<file path="src/rtl/lsu_mem_ctrl_if.sv">
// lsu_mem_ctrl_if: bundles the core-side request/response handshake and the
// request/grant/response data-memory port of the load/store unit.
//   master : the load/store unit (answers the core, drives the memory port)
//   slave  : its environment (the core pipeline plus the data memory)
interface lsu_mem_ctrl_if;
    // core side
    logic        req_valid;
    logic        req_ready;
    logic        req_we;
    logic [2:0]  req_memop;
    logic [31:0] req_addr;
    logic [31:0] req_wdata;
    logic        resp_valid;
    logic [31:0] resp_rdata;
    logic        resp_err;
    logic        busy;
    // memory side
    logic        mem_req;
    logic        mem_we;
    logic [31:0] mem_addr;
    logic [3:0]  mem_be;
    logic [31:0] mem_wdata;
    logic        mem_gnt;
    logic        mem_rvalid;
    logic [31:0] mem_rdata;

    modport master (
        input  req_valid, req_we, req_memop, req_addr, req_wdata,
        output req_ready, resp_valid, resp_rdata, resp_err, busy,
        output mem_req, mem_we, mem_addr, mem_be, mem_wdata,
        input  mem_gnt, mem_rvalid, mem_rdata
    );

    modport slave (
        output req_valid, req_we, req_memop, req_addr, req_wdata,
        input  req_ready, resp_valid, resp_rdata, resp_err, busy,
        input  mem_req, mem_we, mem_addr, mem_be, mem_wdata,
        output mem_gnt, mem_rvalid, mem_rdata
    );
endinterface

</file>
<file path="src/rtl/lsu_mem_ctrl.sv">
// lsu_mem_ctrl: multi-cycle load/store unit. Accepts one decoded memory
// operation at a time, drives a request/grant/response memory port with byte
// enables and lane-replicated store data, and returns sign/zero-extended load
// data with a one-cycle completion pulse. busy stalls the core while active.
// Optional feature macro: LSU_MISALIGN_TRAP_EN -- when defined, misaligned
// half/word accesses complete immediately with resp_err=1 and never reach
// memory; when undefined the unused low address bits are simply ignored.
module lsu_mem_ctrl (
    input  logic           clk,
    input  logic           rst_n,
    lsu_mem_ctrl_if.master bus
);

    typedef enum logic [1:0] {
        ST_IDLE = 2'd0,
        ST_REQ  = 2'd1,
        ST_WAIT = 2'd2,
        ST_DONE = 2'd3
    } state_e;

    // Byte enables for the access size at the given byte offset.
    function automatic logic [3:0] byte_en(input logic [2:0] memop, input logic [1:0] addr_lo);
        logic [3:0] be;
        case (memop[1:0])
            2'b01:   be = 4'b0001 << addr_lo;
            2'b10:   be = 4'b0011 << {addr_lo[1], 1'b0};
            default: be = 4'b1111;
        endcase
        return be;
    endfunction

    // Replicate the store operand across every lane it could land in.
    function automatic logic [31:0] store_data(input logic [2:0] memop, input logic [31:0] wdata);
        logic [31:0] res;
        case (memop[1:0])
            2'b01:   res = {4{wdata[7:0]}};
            2'b10:   res = {2{wdata[15:0]}};
            default: res = wdata;
        endcase
        return res;
    endfunction

    // Pick the addressed lane out of the read word and extend it to 32 bits.
    function automatic logic [31:0] load_extend(input logic [2:0] memop, input logic [1:0] addr_lo,
                                                input logic [31:0] rdata);
        logic [7:0]  byte_v;
        logic [15:0] half_v;
        logic [31:0] res;
        case (addr_lo)
            2'b00:   byte_v = rdata[7:0];
            2'b01:   byte_v = rdata[15:8];
            2'b10:   byte_v = rdata[23:16];
            2'b11:   byte_v = rdata[31:24];
            default: byte_v = rdata[7:0];
        endcase
        if (addr_lo[1]) begin
            half_v = rdata[31:16];
        end else begin
            half_v = rdata[15:0];
        end
        case (memop[1:0])
            2'b01:   res = memop[2] ? {24'h000000, byte_v} : {{24{byte_v[7]}}, byte_v};
            2'b10:   res = memop[2] ? {16'h0000, half_v} : {{16{half_v[15]}}, half_v};
            default: res = rdata;
        endcase
        return res;
    endfunction

`ifdef LSU_MISALIGN_TRAP_EN
    // A half access must be 2-byte aligned, a word access 4-byte aligned.
    function automatic logic is_misaligned(input logic [2:0] memop, input logic [1:0] addr_lo);
        logic mis;
        case (memop[1:0])
            2'b01:   mis = 1'b0;
            2'b10:   mis = addr_lo[0];
            default: mis = (addr_lo != 2'b00);
        endcase
        return mis;
    endfunction
`endif

    state_e      state_q, state_d;
    logic        we_q, we_d;
    logic [2:0]  memop_q, memop_d;
    logic [1:0]  addr_lo_q, addr_lo_d;
    logic [31:0] mem_addr_q, mem_addr_d;
    logic [3:0]  mem_be_q, mem_be_d;
    logic [31:0] mem_wdata_q, mem_wdata_d;
    logic [31:0] rdata_q, rdata_d;
    logic        err_q, err_d;
    logic        ready_q, ready_d;
    logic        busy_q, busy_d;
    logic        mem_req_q, mem_req_d;
    logic        mem_we_q, mem_we_d;
    logic        resp_valid_q, resp_valid_d;
    logic        trap_s;

    // Flag an incoming request that must complete as a misaligned trap.
    always_comb begin
`ifdef LSU_MISALIGN_TRAP_EN
        trap_s = is_misaligned(bus.req_memop, bus.req_addr[1:0]);
`else
        trap_s = 1'b0;
`endif
    end

    // Next-state logic; outputs are precomputed from the next state so they leave flops.
    always_comb begin
        state_d     = state_q;
        we_d        = we_q;
        memop_d     = memop_q;
        addr_lo_d   = addr_lo_q;
        mem_addr_d  = mem_addr_q;
        mem_be_d    = mem_be_q;
        mem_wdata_d = mem_wdata_q;
        rdata_d     = rdata_q;
        err_d       = err_q;
        case (state_q)
            ST_IDLE: begin
                if (bus.req_valid) begin
                    we_d        = bus.req_we;
                    memop_d     = bus.req_memop;
                    addr_lo_d   = bus.req_addr[1:0];
                    mem_addr_d  = {bus.req_addr[31:2], 2'b00};
                    mem_be_d    = byte_en(bus.req_memop, bus.req_addr[1:0]);
                    mem_wdata_d = store_data(bus.req_memop, bus.req_wdata);
                    rdata_d     = 32'h0000_0000;
                    err_d       = trap_s;
                    if (trap_s) begin
                        state_d = ST_DONE;
                    end else begin
                        state_d = ST_REQ;
                    end
                end else begin
                    state_d = ST_IDLE;
                end
            end
            ST_REQ: begin
                if (bus.mem_gnt) begin
                    if (we_q) begin
                        state_d = ST_DONE;
                    end else begin
                        state_d = ST_WAIT;
                    end
                end else begin
                    state_d = ST_REQ;
                end
            end
            ST_WAIT: begin
                if (bus.mem_rvalid) begin
                    rdata_d = load_extend(memop_q, addr_lo_q, bus.mem_rdata);
                    state_d = ST_DONE;
                end else begin
                    state_d = ST_WAIT;
                end
            end
            ST_DONE: begin
                state_d = ST_IDLE;
            end
            default: begin
                state_d = ST_IDLE;
            end
        endcase
        ready_d      = (state_d == ST_IDLE);
        busy_d       = (state_d != ST_IDLE);
        mem_req_d    = (state_d == ST_REQ);
        mem_we_d     = (state_d == ST_REQ) && we_d;
        resp_valid_d = (state_d == ST_DONE);
    end

    // State, latched request and registered outputs; reset aborts any access at once.
    always_ff @(posedge clk or negedge rst_n) begin
        if (!rst_n) begin
            state_q      <= ST_IDLE;
            we_q         <= 1'b0;
            memop_q      <= 3'b000;
            addr_lo_q    <= 2'b00;
            mem_addr_q   <= 32'h0000_0000;
            mem_be_q     <= 4'b0000;
            mem_wdata_q  <= 32'h0000_0000;
            rdata_q      <= 32'h0000_0000;
            err_q        <= 1'b0;
            ready_q      <= 1'b1;
            busy_q       <= 1'b0;
            mem_req_q    <= 1'b0;
            mem_we_q     <= 1'b0;
            resp_valid_q <= 1'b0;
        end else begin
            state_q      <= state_d;
            we_q         <= we_d;
            memop_q      <= memop_d;
            addr_lo_q    <= addr_lo_d;
            mem_addr_q   <= mem_addr_d;
            mem_be_q     <= mem_be_d;
            mem_wdata_q  <= mem_wdata_d;
            rdata_q      <= rdata_d;
            err_q        <= err_d;
            ready_q      <= ready_d;
            busy_q       <= busy_d;
            mem_req_q    <= mem_req_d;
            mem_we_q     <= mem_we_d;
            resp_valid_q <= resp_valid_d;
        end
    end

    assign bus.req_ready  = ready_q;
    assign bus.busy       = busy_q;
    assign bus.resp_valid = resp_valid_q;
    assign bus.resp_rdata = rdata_q;
    assign bus.resp_err   = err_q;
    assign bus.mem_req    = mem_req_q;
    assign bus.mem_we     = mem_we_q;
    assign bus.mem_addr   = mem_addr_q;
    assign bus.mem_be     = mem_be_q;
    assign bus.mem_wdata  = mem_wdata_q;

endmodule

</file>
<file path="src/flat_wrapper.sv">
// flat-port wrapper written by rule: the top's interface ports become plain ports
module lsu_mem_ctrl_flat 
  (clk, rst_n, bus_req_valid, bus_req_we, bus_req_memop, bus_req_addr, bus_req_wdata, bus_req_ready, bus_resp_valid, bus_resp_rdata, bus_resp_err, bus_busy, bus_mem_req, bus_mem_we, bus_mem_addr, bus_mem_be, bus_mem_wdata, bus_mem_gnt, bus_mem_rvalid, bus_mem_rdata);
  lsu_mem_ctrl_if bus_i ();
  input  logic clk;
  input  logic rst_n;
  input wire logic [$bits(bus_i.req_valid)-1:0] bus_req_valid;
  input wire logic [$bits(bus_i.req_we)-1:0] bus_req_we;
  input wire logic [$bits(bus_i.req_memop)-1:0] bus_req_memop;
  input wire logic [$bits(bus_i.req_addr)-1:0] bus_req_addr;
  input wire logic [$bits(bus_i.req_wdata)-1:0] bus_req_wdata;
  output wire logic [$bits(bus_i.req_ready)-1:0] bus_req_ready;
  output wire logic [$bits(bus_i.resp_valid)-1:0] bus_resp_valid;
  output wire logic [$bits(bus_i.resp_rdata)-1:0] bus_resp_rdata;
  output wire logic [$bits(bus_i.resp_err)-1:0] bus_resp_err;
  output wire logic [$bits(bus_i.busy)-1:0] bus_busy;
  output wire logic [$bits(bus_i.mem_req)-1:0] bus_mem_req;
  output wire logic [$bits(bus_i.mem_we)-1:0] bus_mem_we;
  output wire logic [$bits(bus_i.mem_addr)-1:0] bus_mem_addr;
  output wire logic [$bits(bus_i.mem_be)-1:0] bus_mem_be;
  output wire logic [$bits(bus_i.mem_wdata)-1:0] bus_mem_wdata;
  input wire logic [$bits(bus_i.mem_gnt)-1:0] bus_mem_gnt;
  input wire logic [$bits(bus_i.mem_rvalid)-1:0] bus_mem_rvalid;
  input wire logic [$bits(bus_i.mem_rdata)-1:0] bus_mem_rdata;
  assign bus_i.req_valid = bus_req_valid;
  assign bus_i.req_we = bus_req_we;
  assign bus_i.req_memop = bus_req_memop;
  assign bus_i.req_addr = bus_req_addr;
  assign bus_i.req_wdata = bus_req_wdata;
  assign bus_req_ready = bus_i.req_ready;
  assign bus_resp_valid = bus_i.resp_valid;
  assign bus_resp_rdata = bus_i.resp_rdata;
  assign bus_resp_err = bus_i.resp_err;
  assign bus_busy = bus_i.busy;
  assign bus_mem_req = bus_i.mem_req;
  assign bus_mem_we = bus_i.mem_we;
  assign bus_mem_addr = bus_i.mem_addr;
  assign bus_mem_be = bus_i.mem_be;
  assign bus_mem_wdata = bus_i.mem_wdata;
  assign bus_i.mem_gnt = bus_mem_gnt;
  assign bus_i.mem_rvalid = bus_mem_rvalid;
  assign bus_i.mem_rdata = bus_mem_rdata;
  lsu_mem_ctrl u_core (.clk(clk), .rst_n(rst_n), .bus(bus_i));
endmodule
</file>
<file path="config.mk">
export PLATFORM = asap7
export DESIGN_NAME = lsu_mem_ctrl_flat
export DESIGN_NICKNAME = d
export VERILOG_FILES = /design/src/rtl/lsu_mem_ctrl_if.sv /design/src/rtl/lsu_mem_ctrl.sv /design/src/flat_wrapper.sv
export SDC_FILE = /design/constraint.sdc
export NUM_CORES = 1
export LEC_CHECK = 0
export ABC_AREA = 1
export BUFFER_PORTS_ARGS = -buffer_cell BUFx2_ASAP7_75t_R
export CORE_MARGIN = 1
export CORE_UTILIZATION = 57
export CORNER = BC
export DETAILED_ROUTE_END_ITERATION = 6
export PLACE_DENSITY_LB_ADDON = 0.25
export SLEW_MARGIN = 0
export SYNTH_ARGS = -nofsm -noshare
export SYNTH_HDL_FRONTEND = slang
export SYNTH_SLANG_ARGS = --single-unit
</file>
<file path="constraint.sdc">
# times in ps, capacitances in fF
create_clock -name clk -period 490 [get_ports clk]
set_input_delay 73.5 -clock clk [delete_from_list [all_inputs] [get_ports clk]]
set_output_delay 73.5 -clock clk [all_outputs]
set_load 5 [all_outputs]
</file>
# Yosys cells after proc, flatten, opt, wreduce, memory -nomap -nowiden
# Index checks and enable logic that the tools add are counted.
classes:
  eq_ne: 14
  shift: 2
  multipliers: 0
  bitwise: 0
  mux: 17
  reduce_logical: 8
  add_sub_neg: 0
  div_mod_pow: 0
  n_lt_le_gt_ge: 0
ops:
  columns: ["operator", "n"]
  rows:
  - ["32-bit case mux with 2 select lines", 3]
  - ["32-bit 2-to-1 mux", 4]
  - ["8-bit case mux with 4 select lines", 1]
  - ["16-bit 2-to-1 mux", 1]
  - ["2-bit == test, second input constant", 7]
  - ["2-bit by 1-bit == test with 1-bit output, second input constant", 5]
  - ["2-bit case mux with 4 select lines", 1]
  - ["4-bit case mux with 2 select lines", 1]
  - ["2-bit logical NOT", 3]
  - ["1-bit 2-to-1 mux", 5]
  - ["2-bit != test, second input constant", 2]
  - ["2-bit nonzero test", 2]
  - ["1-bit by 2-bit left shift with 4-bit output, first input constant", 1]
  - ["2-bit by 2-bit left shift with 4-bit output, first input constant", 1]
  - ["3-bit AND reduction", 1]
  - ["2-bit 2-to-1 mux", 1]
  - ["2-bit AND reduction", 1]
  - ["1-bit logical AND", 1]
word_totals:
  inputBits: 105
  output_inout_bits: 106
  ram_bits: 0
  memories: 0
  romBits: 0
  ff_bits: 111
  latchBits: 0

# Depth between registers and ports, before layout
# Gate-level depths: netlist of the first run.
logic_depth:
  depth_word: 6
  mapped_depth: 9
  ltp_nobuf: 7

# Worst setup path after synthesis of the first run
# No wires, ideal clock.
synth_path:
  path_kind: "input port to flip-flop"
  startpoint: "in bus_req_valid"
  endpoint: "reg u_core.mem_wdata_q[27] (netlist: u_core.bus.mem_wdata[27])"
  stages: 6
  arrival_time_ps: 188.6
  setup_slack_ps: 286.8
  path_buffers: 2
  required_ps: 475.4
  path_cell_list: "AND3x1 > BUFx2 > INVx2 > BUFx2 > NAND2x1 > OA21x2"
synth_via:
  elab_chain_cells: 1
synth_lines:
  columns: ["element", "line_no", "rtl"]
  rows:
  - ["start: declaration", "flat_wrapper.sv:7", "input wire logic [$bits(bus_i.req_valid)-1:0] bus_req_valid;"]
  - ["2-bit AND reduction (no source line)", null, null]
  - ["end signal: assignment", "lsu_mem_ctrl.sv:195", "mem_wdata_q <= mem_wdata_d;"]
  - ["end: declaration", "lsu_mem_ctrl.sv:88", "logic [31:0] mem_wdata_q, mem_wdata_d;"]
# Every way passes these cells.
# A chain may end at the register's enable or synchronous reset.

# Final worst setup path of the first run
layout_path:
  startpoint: "reg u_core.addr_lo_q[1]"
  endpoint: "reg u_core.rdata_q[20] (netlist: u_core.bus.resp_rdata[20])"
layout_via:
  elab_chain_cells: 6
  word_cells_on_any_way: 11
  classes_between: "eq/ne (3); mux (7); reduce/logical (1)"
layout_lines:
  columns: ["element", "line_no", "rtl"]
  rows:
  - ["start: declaration", "lsu_mem_ctrl.sv:85", "logic [1:0] addr_lo_q, addr_lo_d;"]
  - ["start signal: assignment", "lsu_mem_ctrl.sv:192", "addr_lo_q <= addr_lo_d;"]
  - ["2-bit == test (tied with other cells)", "lsu_mem_ctrl.sv:49", "case (addr_lo)"]
  - ["8-bit case mux with 4 select lines", "lsu_mem_ctrl.sv:49", null]
  - ["32-bit 2-to-1 mux", "lsu_mem_ctrl.sv:62", "2'b01: res = memop[2] ? {24'h000000, byte_v} : {{24{byte_v[7]}}, byte_v};"]
  - ["32-bit case mux with 2 select lines (*)", "lsu_mem_ctrl.sv:61", "case (memop[1:0])"]
  - ["32-bit 2-to-1 mux (*)", "lsu_mem_ctrl.sv:150", "if (bus.mem_rvalid) begin"]
  - ["32-bit case mux with 2 select lines (*)", "lsu_mem_ctrl.sv:118", "case (state_q)"]
  - ["end signal: assignment", "lsu_mem_ctrl.sv:196", "rdata_q <= rdata_d;"]
  - ["end: declaration", "lsu_mem_ctrl.sv:89", "logic [31:0] rdata_q, rdata_d;"]
# Mark *: on every way between the ends. The rest lies on a longest branch, timed or not. The select of a mux whose other input is x is not followed.

==> impl_metrics.py, run 1 <==
metrics = {
    "status": {
        "outcome": "completed",
    },
    "critical_path": {
        "worst-setup-path-type": "reg2reg",
        "arrival_ps": 332,
        "startpoint_type": "flop",
        "rr_startpoint": "u_core.addr_lo_q[1]",
        "path_max_fanout": 24,
        "crit_required_ps": 526,
        "critPathCaptureType": "flop",
        "r2r_slack_ps": 194,
        "r2r_cells": 7,
        "r2r_end": "u_core.bus.resp_rdata[20]",
    },
    "placed_design": {
        "dp.cells": 1040,
        "port_buffers": 207,
        "globalplace.congestion": 0.576,
        "place_hpwl_mm": 1.47,
    },
    "timing": {
        "hold_viol_final": 0,
        "rsz0062_at_grt": "no",
        "finalSetupTns_ps": 0,
        "max_slew_margin_pct": 25.6,
        "fmax_ghz": 3.38,
        "holdWs_ps": 32.3,
        "tightest_slew_ps": 238,
        "fin_crit_ps": 296,
        "period_share_pct": 60.5,
        "clock_skew_ps": 3.52,
        "maxSlewViolCount": 0,
        "setup_viol": 0,
    },
    "drt": {
        "via_per_inst": 6.20,
        "ant_nets": 0,
        "drc_errors": 0,
        "drt_iter0_markers": 141,
        "first_pass_iters": 3,
        "routed-via-count": 6546,
        "wl_per_cell_microns": 1.79,
        "routed_wl_mm": 1.89,
    },
    "logic_synthesis": {
        "synth_cells": 662,
        "ys_warn_count": 1,
        "ys_seq_elements": 111,
        "ys_types": 31,
        "avgSynthCellArea_sq_um": 0.135,
        "synth_ff_type": "DFFASRHQNx1",
        "async_flop_share_pct": 100,
        "seq_area_frac_synth_pct": 47.0,
        "syn_area_sq_um": 89.5,
    },
    "finish": {
        "nets": 1064,
        "most-common-layout-cells": "BUFx2 (207), INVx1 (143), DFFASRHQNx1 (111), TIEHIx1 (111), NOR2x1 (64)",
        "utilization_pct": 71.8,
        "antennaDiodeCount": 0,
        "area_delta_synth_final_pct": 24.3,
        "final_common_cell": "BUFx2",
        "instances_no_fill": 1056,
        "drive_above_1_share_pct": 30.4,
    },
    "clock_tree": {
        "cts.clk_slew.worst_paths_ps": 24,
        "htreeDepth": 3,
        "clock-sinks": 111,
        "clk_path_buf_depth": 2,
        "cts_buffers": 9,
        "cts_setup_buffers": 0,
        "cts_tree": "built",
        "clockRootBuffer": "BUFx4",
        "clk_latency_ps": 50,
        "post_cts_resized": 0,
        "hold_buffers": 0,
    },
    "die": {
        "die-height_microns": 14.5,
        "die-area_sq_um": 211,
        "rows": 46,
        "fp.dieW_microns": 14.5,
        "pin_count": 211,
        "initial_core_util_pct": 57.8,
        "coreArea_sq_um": 155,
    },
    "power": {
        "power.share.clock_pct": 9.2,
        "power_leakage_nw": 49.6,
        "power_switching_mw": 0.995,
        "p_per_area_mw_per_mm2": 18500,
        "p_comb_share_pct": 58.8,
        "p_seq_share_pct": 32.0,
        "max-vdd-ir-drop_mv": 4.53,
        "p_int_mw": 1.07,
        "power.share.switching_pct": 48.3,
    },
    "min_path": {
        "hold_class": "in2reg",
        "worstHoldPathCells": 3,
        "hold_start": "bus_req_wdata[21]",
        "hold_path_end": "u_core.bus.mem_wdata[21]",
    },
    "global_route": {
        "gr-total-overflow": 0,
        "grt_pass1_wl_mm": 3.03,
        "track_usage_pct": 11.2,
        "grt_max_degree": 109,
        "grt_pass1_vias": 6250,
    },
    "job": {
        "cap_viol_max_count": 0,
    },
}
power by group through the flow:
| stage | Clock [mW] | Combinational [mW] | Sequential (mW) |
|---|---|---|---|
| 3_5_place_dp | 0 | 1.21 | 0.669 |
| 2_1_floorplan | 0 | 1.03 | 0.634 |
| 6_report | 0.190 | 1.21 | 0.660 |
| 3_3_place_gp | 0 | 1.20 | 0.668 |
| 5_1_grt | 0.201 | 1.27 | 0.669 |
| 4_1_cts | 0.191 | 1.21 | 0.660 |
per-layer routing:
metal | wire [microns] | GRT usage (%) | vias up
M1 | - | - | 2527
M2 | 637 | 24.3 | 3388
M3 | 864 | 21.2 | 503
M4 | 263 | 4.85 | 128
M5 | 124 | 4.89 | 0
M6 | 0 | 0 | 0
M7 | 0 | 0 | -
sequential cells by signal, summed over array words and instances, names as in the netlist:
name / cells
u_core.bus.mem_be: 4
u_core.bus.req_ready: 1
u_core.memop_q: 3
u_core.bus.mem_we: 1
u_core.bus.mem_wdata: 32
u_core.state_q: 2
u_core.bus.mem_addr: 30
u_core.we_q: 1
u_core.bus.resp_valid: 1
u_core.bus.resp_rdata: 32
u_core.addr_lo_q: 2
u_core.bus.busy: 1
u_core.bus.mem_req: 1
cells by family after synthesis:
kind of cell,share of synthesized area [%]
compound gates,24.6
xor+xnor,0.179
buf+inv,11.0
flops,47.0
other cells,0.0977
simple gates,17.1
per-stage QoR:
stage | power (mW) | instance area [sq um] | worst slack (ps)
floorplan | 1.67 | 94.4 | 287
global placement | 1.87 | 109 | 189
detailed placement | 1.88 | 109 | 185
CTS | 2.06 | 111 | 196
global route | 2.13 | 111 | 184
finish | 2.06 | 111 | 194
cell type report:
| type | count | area (sq um) |
|---|---|---|
| well taps | 92 | 2.68 |
| flip-flops and latches | 111 | 42.1 |
| tie cells | 114 | 4.99 |
| clock inverters | 5 | 0.685 |
| fillers | 879 | 43.7 |
| clock buffers | 11 | 1.27 |
| inverters | 147 | 6.53 |
| repair buffers | 210 | 15.5 |
| multi-input cells | 366 | 37.6 |
synth_stat cells (4+ instances only):
cell         instances  area share [%]
AND2x2              36             3.5
NOR2x1              64             6.3
DFFASRHQNx1        111              47
OA22x2               8             1.3
BUFx3                4            0.39
INVx1              143             7.0
OAI22x1              7             1.1
AOI21x1             32             4.2
AO22x1              14             2.1
NAND2x1             56             5.5
BUFx2               27             2.2
AOI22x1              8             1.3
OA21x2               9             1.0
OAI21x1             55             7.2
AO21x1              61             6.0
worst max-delay path, cell delays in order, from the launching register on:
cell	delay [ps]
DFFASRHQNx1	109
INVx2	57
NAND2x1	13
NAND2x1	12
NAND2x1	17
NAND3x2	42
AOI21x1	14
OAI21x1	10
how the worst max path moves through the flow:
stage	from	endpoint	slack, ps	depth (start not counted)
floorplan	bus_req_valid	u_core.bus.mem_wdata[27]	287	6
global placement	bus_mem_rvalid	u_core.bus.resp_rdata[21]	189	4
detailed placement	bus_req_valid	u_core.bus.mem_wdata[23]	185	6
CTS	u_core.addr_lo_q[1]	u_core.bus.resp_rdata[20]	196	7
global route	u_core.state_q[1]	u_core.bus.mem_wdata[10]	184	5
finish	u_core.addr_lo_q[1]	u_core.bus.resp_rdata[20]	194	7
(Power assumes the default switching activity.)
==> inputs of run 2 (changes only) <==
--- a/config.mk
+++ b/config.mk
@@ -5,10 +5,10 @@
 export SDC_FILE = /design/constraint.sdc
 export NUM_CORES = 1
 export LEC_CHECK = 0
-export ABC_AREA = 1
+export ABC_AREA = 0
 export BUFFER_PORTS_ARGS = -buffer_cell BUFx2_ASAP7_75t_R
 export CORE_MARGIN = 1
-export CORE_UTILIZATION = 57
+export CORE_UTILIZATION = 53
 export CORNER = BC
 export DETAILED_ROUTE_END_ITERATION = 6
 export PLACE_DENSITY_LB_ADDON = 0.25
==> constraint.sdc (replaced) <==
# times in ps, capacitances in fF
create_clock -name clk -period 278 [get_ports clk]
set_input_delay 41.7 -clock clk [delete_from_list [all_inputs] [get_ports clk]]
set_output_delay 41.7 -clock clk [all_outputs]
set_load 5 [all_outputs]
==> run 2 against run 1 <==
Against the previous run:
- count of clock-buffer cells in the layout increased by 1
- power increased by 63%
- utilization decreased by 4.6 points
- worst setup slack got worse by 130 ps
- clock skew increased by 0.17 ps
- sequential share of layout area increased by 0.89 points
- register-to-register slack got worse by 130 ps
- clock power increased by 64%
==> impl_metrics.py, run 2 <==
metrics = {
    "power": {
        "power.share.clock_pct": 9.3,
        "p_comb_share_pct": 57.3,
        "p_seq_share_pct": 33.4,
        "max-vdd-ir-drop_mv": 7.16,
        "power.share.switching_pct": 43.1,
        "p_int_mw": 1.91,
        "power_switching_mw": 1.45,
        "power_leakage_nw": 50.8,
        "p_per_area_mw_per_mm2": 30900,
    },
    "placed_design": {
        "port_buffers": 207,
        "globalplace.congestion": 0.593,
        "place_hpwl_mm": 1.53,
        "place_ws_ps": 75.1,
        "dp.cells": 1018,
    },
    "clock_tree": {
        "clock-sinks": 111,
        "cts.clk_slew.worst_paths_ps": 22,
        "htreeDepth": 3,
        "clockRootBuffer": "BUFx4",
        "cts_tree": "built",
        "clk_path_buf_depth": 2,
        "hold_buffers": 0,
        "post_cts_resized": 0,
        "clk_latency_ps": 49,
        "cts_buffers": 9,
        "cts_setup_buffers": 0,
    },
    "finish": {
        "instances_no_fill": 1032,
        "area_delta_synth_final_pct": 25.1,
        "multiInputGateArea_sq_um": 35.5,
        "seqCellArea_sq_um": 42.1,
        "drive_above_1_share_pct": 40.1,
        "antennaDiodeCount": 0,
        "most-common-layout-cells": "BUFx2 (208), AO21x1 (138), INVx1 (118)",
        "nets": 1040,
        "fillerInstances": 930,
        "final_common_cell": "BUFx2",
    },
    "timing": {
        "setup_viol": 0,
        "fmax_ghz": 4.71,
        "period_share_pct": 76.4,
        "max_slew_margin_pct": 60.9,
        "maxSlewViolCount": 0,
        "finalSetupTns_ps": 0,
        "final.setup.worst_slack_ps": 65.5,
        "fin_crit_ps": 213,
        "tightest_slew_ps": 125,
        "rsz0062_at_grt": "no",
        "clock_skew_ps": 3.69,
        "hold_viol_final": 0,
    },
    "logic_synthesis": {
        "avgSynthCellArea_sq_um": 0.136,
        "synthTopCellsByArea": "DFFASRHQNx1 (48%), AO21x1 (14%), AND2x2 (6.6%)",
        "synth_ff_type": "DFFASRHQNx1",
        "ys_warn_count": 1,
        "ys_types": 36,
        "synth_top_area_share_pct": 48.4,
        "yosys.area.top_type": "DFFASRHQNx1",
        "async_flop_share_pct": 100,
        "ys_seq_elements": 111,
        "synth_common_cells": "AO21x1 (138), INVx1 (118), DFFASRHQNx1 (111)",
        "yosysMostFrequentCell": "AO21x1",
        "seq_area_frac_synth_pct": 48.4,
        "syn_area_sq_um": 86.9,
        "synth_cells": 638,
    },
    "critical_path": {
        "r2r_end": "u_core.bus.resp_rdata[28]",
        "arrival_ps": 248,
        "startpoint_type": "flop",
        "path_max_fanout": 16,
        "critPathCaptureType": "flop",
        "crit_required_ps": 313,
        "r2r_cells": 5,
        "r2r_slack_ps": 65,
        "worst-setup-path-type": "reg2reg",
        "rr_startpoint": "u_core.addr_lo_q[1]",
    },
    "global_route": {
        "grt_pass1_wl_mm": 3.12,
        "grt_max_degree": 39,
        "grt_pass1_vias": 6315,
        "gr-total-overflow": 0,
        "track_usage_pct": 11.3,
    },
    "job": {
        "cap_viol_max_count": 0,
    },
    "drt": {
        "routed_wl_mm": 1.99,
        "via_per_inst": 6.59,
        "ant_nets": 0,
        "routed-via-count": 6796,
        "drt_iter0_markers": 274,
        "drc_errors": 0,
        "wl_per_cell_microns": 1.93,
        "first_pass_iters": 4,
    },
    "die": {
        "coreArea_sq_um": 162,
        "initial_core_util_pct": 53.7,
        "pin_count": 211,
        "die-height_microns": 14.8,
        "fp.dieW_microns": 14.8,
        "die-area_sq_um": 219,
        "rows": 47,
    },
    "status": {
        "outcome": "completed",
    },
    "min_path": {
        "hold_class": "in2reg",
        "worstHoldPathCells": 2,
        "hold_path_end": "u_core.memop_q[2]",
        "hold_start": "bus_req_memop[2]",
    },
}
==> run 2: cell types whose count changed after synthesis, sizes merged, moves of 30 or more <==
cell and delta:
OA21 +33, AO21 +77, AND2 +30, NAND2 -50, OAI21 -53, NOR2 -50
==> run 2: worst max-delay path by stage <==
| stage | startpoint | end | slack (ps) | cells after the start |
|---|---|---|---|---|
| floorplan | u_core.memop_q[0] | u_core.bus.resp_rdata[17] | 105 | 6 |
| global placement | u_core.addr_lo_q[1] | u_core.bus.resp_rdata[17] | 77 | 5 |
| detailed placement | u_core.addr_lo_q[1] | u_core.bus.resp_rdata[20] | 75 | 5 |
| CTS | u_core.addr_lo_q[1] | u_core.bus.resp_rdata[21] | 71 | 5 |
| global route | u_core.addr_lo_q[1] | u_core.bus.resp_rdata[28] | 61 | 5 |
| finish | u_core.addr_lo_q[1] | u_core.bus.resp_rdata[28] | 65 | 5 |
==> run 2: through the flow <==
step,area [sq um],utilization [%],hold WS [ps],total power [mW]
3_5_place_dp,107,66.3,38.8,3.07
5_1_grt,109,67.2,0.205,3.47
4_1_cts,109,67.2,2.17,3.37
6_report,109,67.2,3.09,3.36
2_1_floorplan,91.8,-,15.9,2.66
3_3_place_gp,107,66.3,38.2,3.06
==> run 2: critical path: stages, from the launching register on <==
cell and delay, ps:
DFFASRHQNx1 70, INVx2 36, AO21x1 19, AO22x2 18, AND3x4 28, OA21x2 21
==> run 2: logic make-up after synthesis <==
family	Yosys count	synth area share [%]
other	2	0.101
AOI/OAI and AO/OA	241	28.5
buffers and inverters	168	10.6
xor gates and xnor gates	2	0.369
and+or+nand+nor	114	12.0
DFF	111	48.4
==> run 2: power by group through the flow <==
| stage | Sequential [mW] | Clock, mW | Combinational, mW |
|---|---|---|---|
| final | 1.12 | 0.311 | 1.92 |
| after floorplan | 1.12 | 0 | 1.54 |
| after global routing | 1.13 | 0.331 | 2.01 |
| after global placement | 1.14 | 0 | 1.92 |
| after detailed placement | 1.14 | 0 | 1.93 |
| after CTS | 1.12 | 0.314 | 1.93 |
==> run 2: metal layers <==
layer	global-route usage, %	vias to the layer above	wire, microns
M1	-	2571	-
M2	25.3	3566	676
M3	21.6	516	941
M4	4.12	143	243
M5	4.92	0	131
M6	0	0	0
M7	0	-	0
==> run 2: layout make-up <==
class,count,area share (%)
clock buffers,12,1.23
clock inverters,2,0.174
flip-flops and latches,111,38.7
well taps,94,2.52
inverters,126,5.20
tie cells,114,4.59
repair buffers,216,14.9
multi-input cells,357,32.7
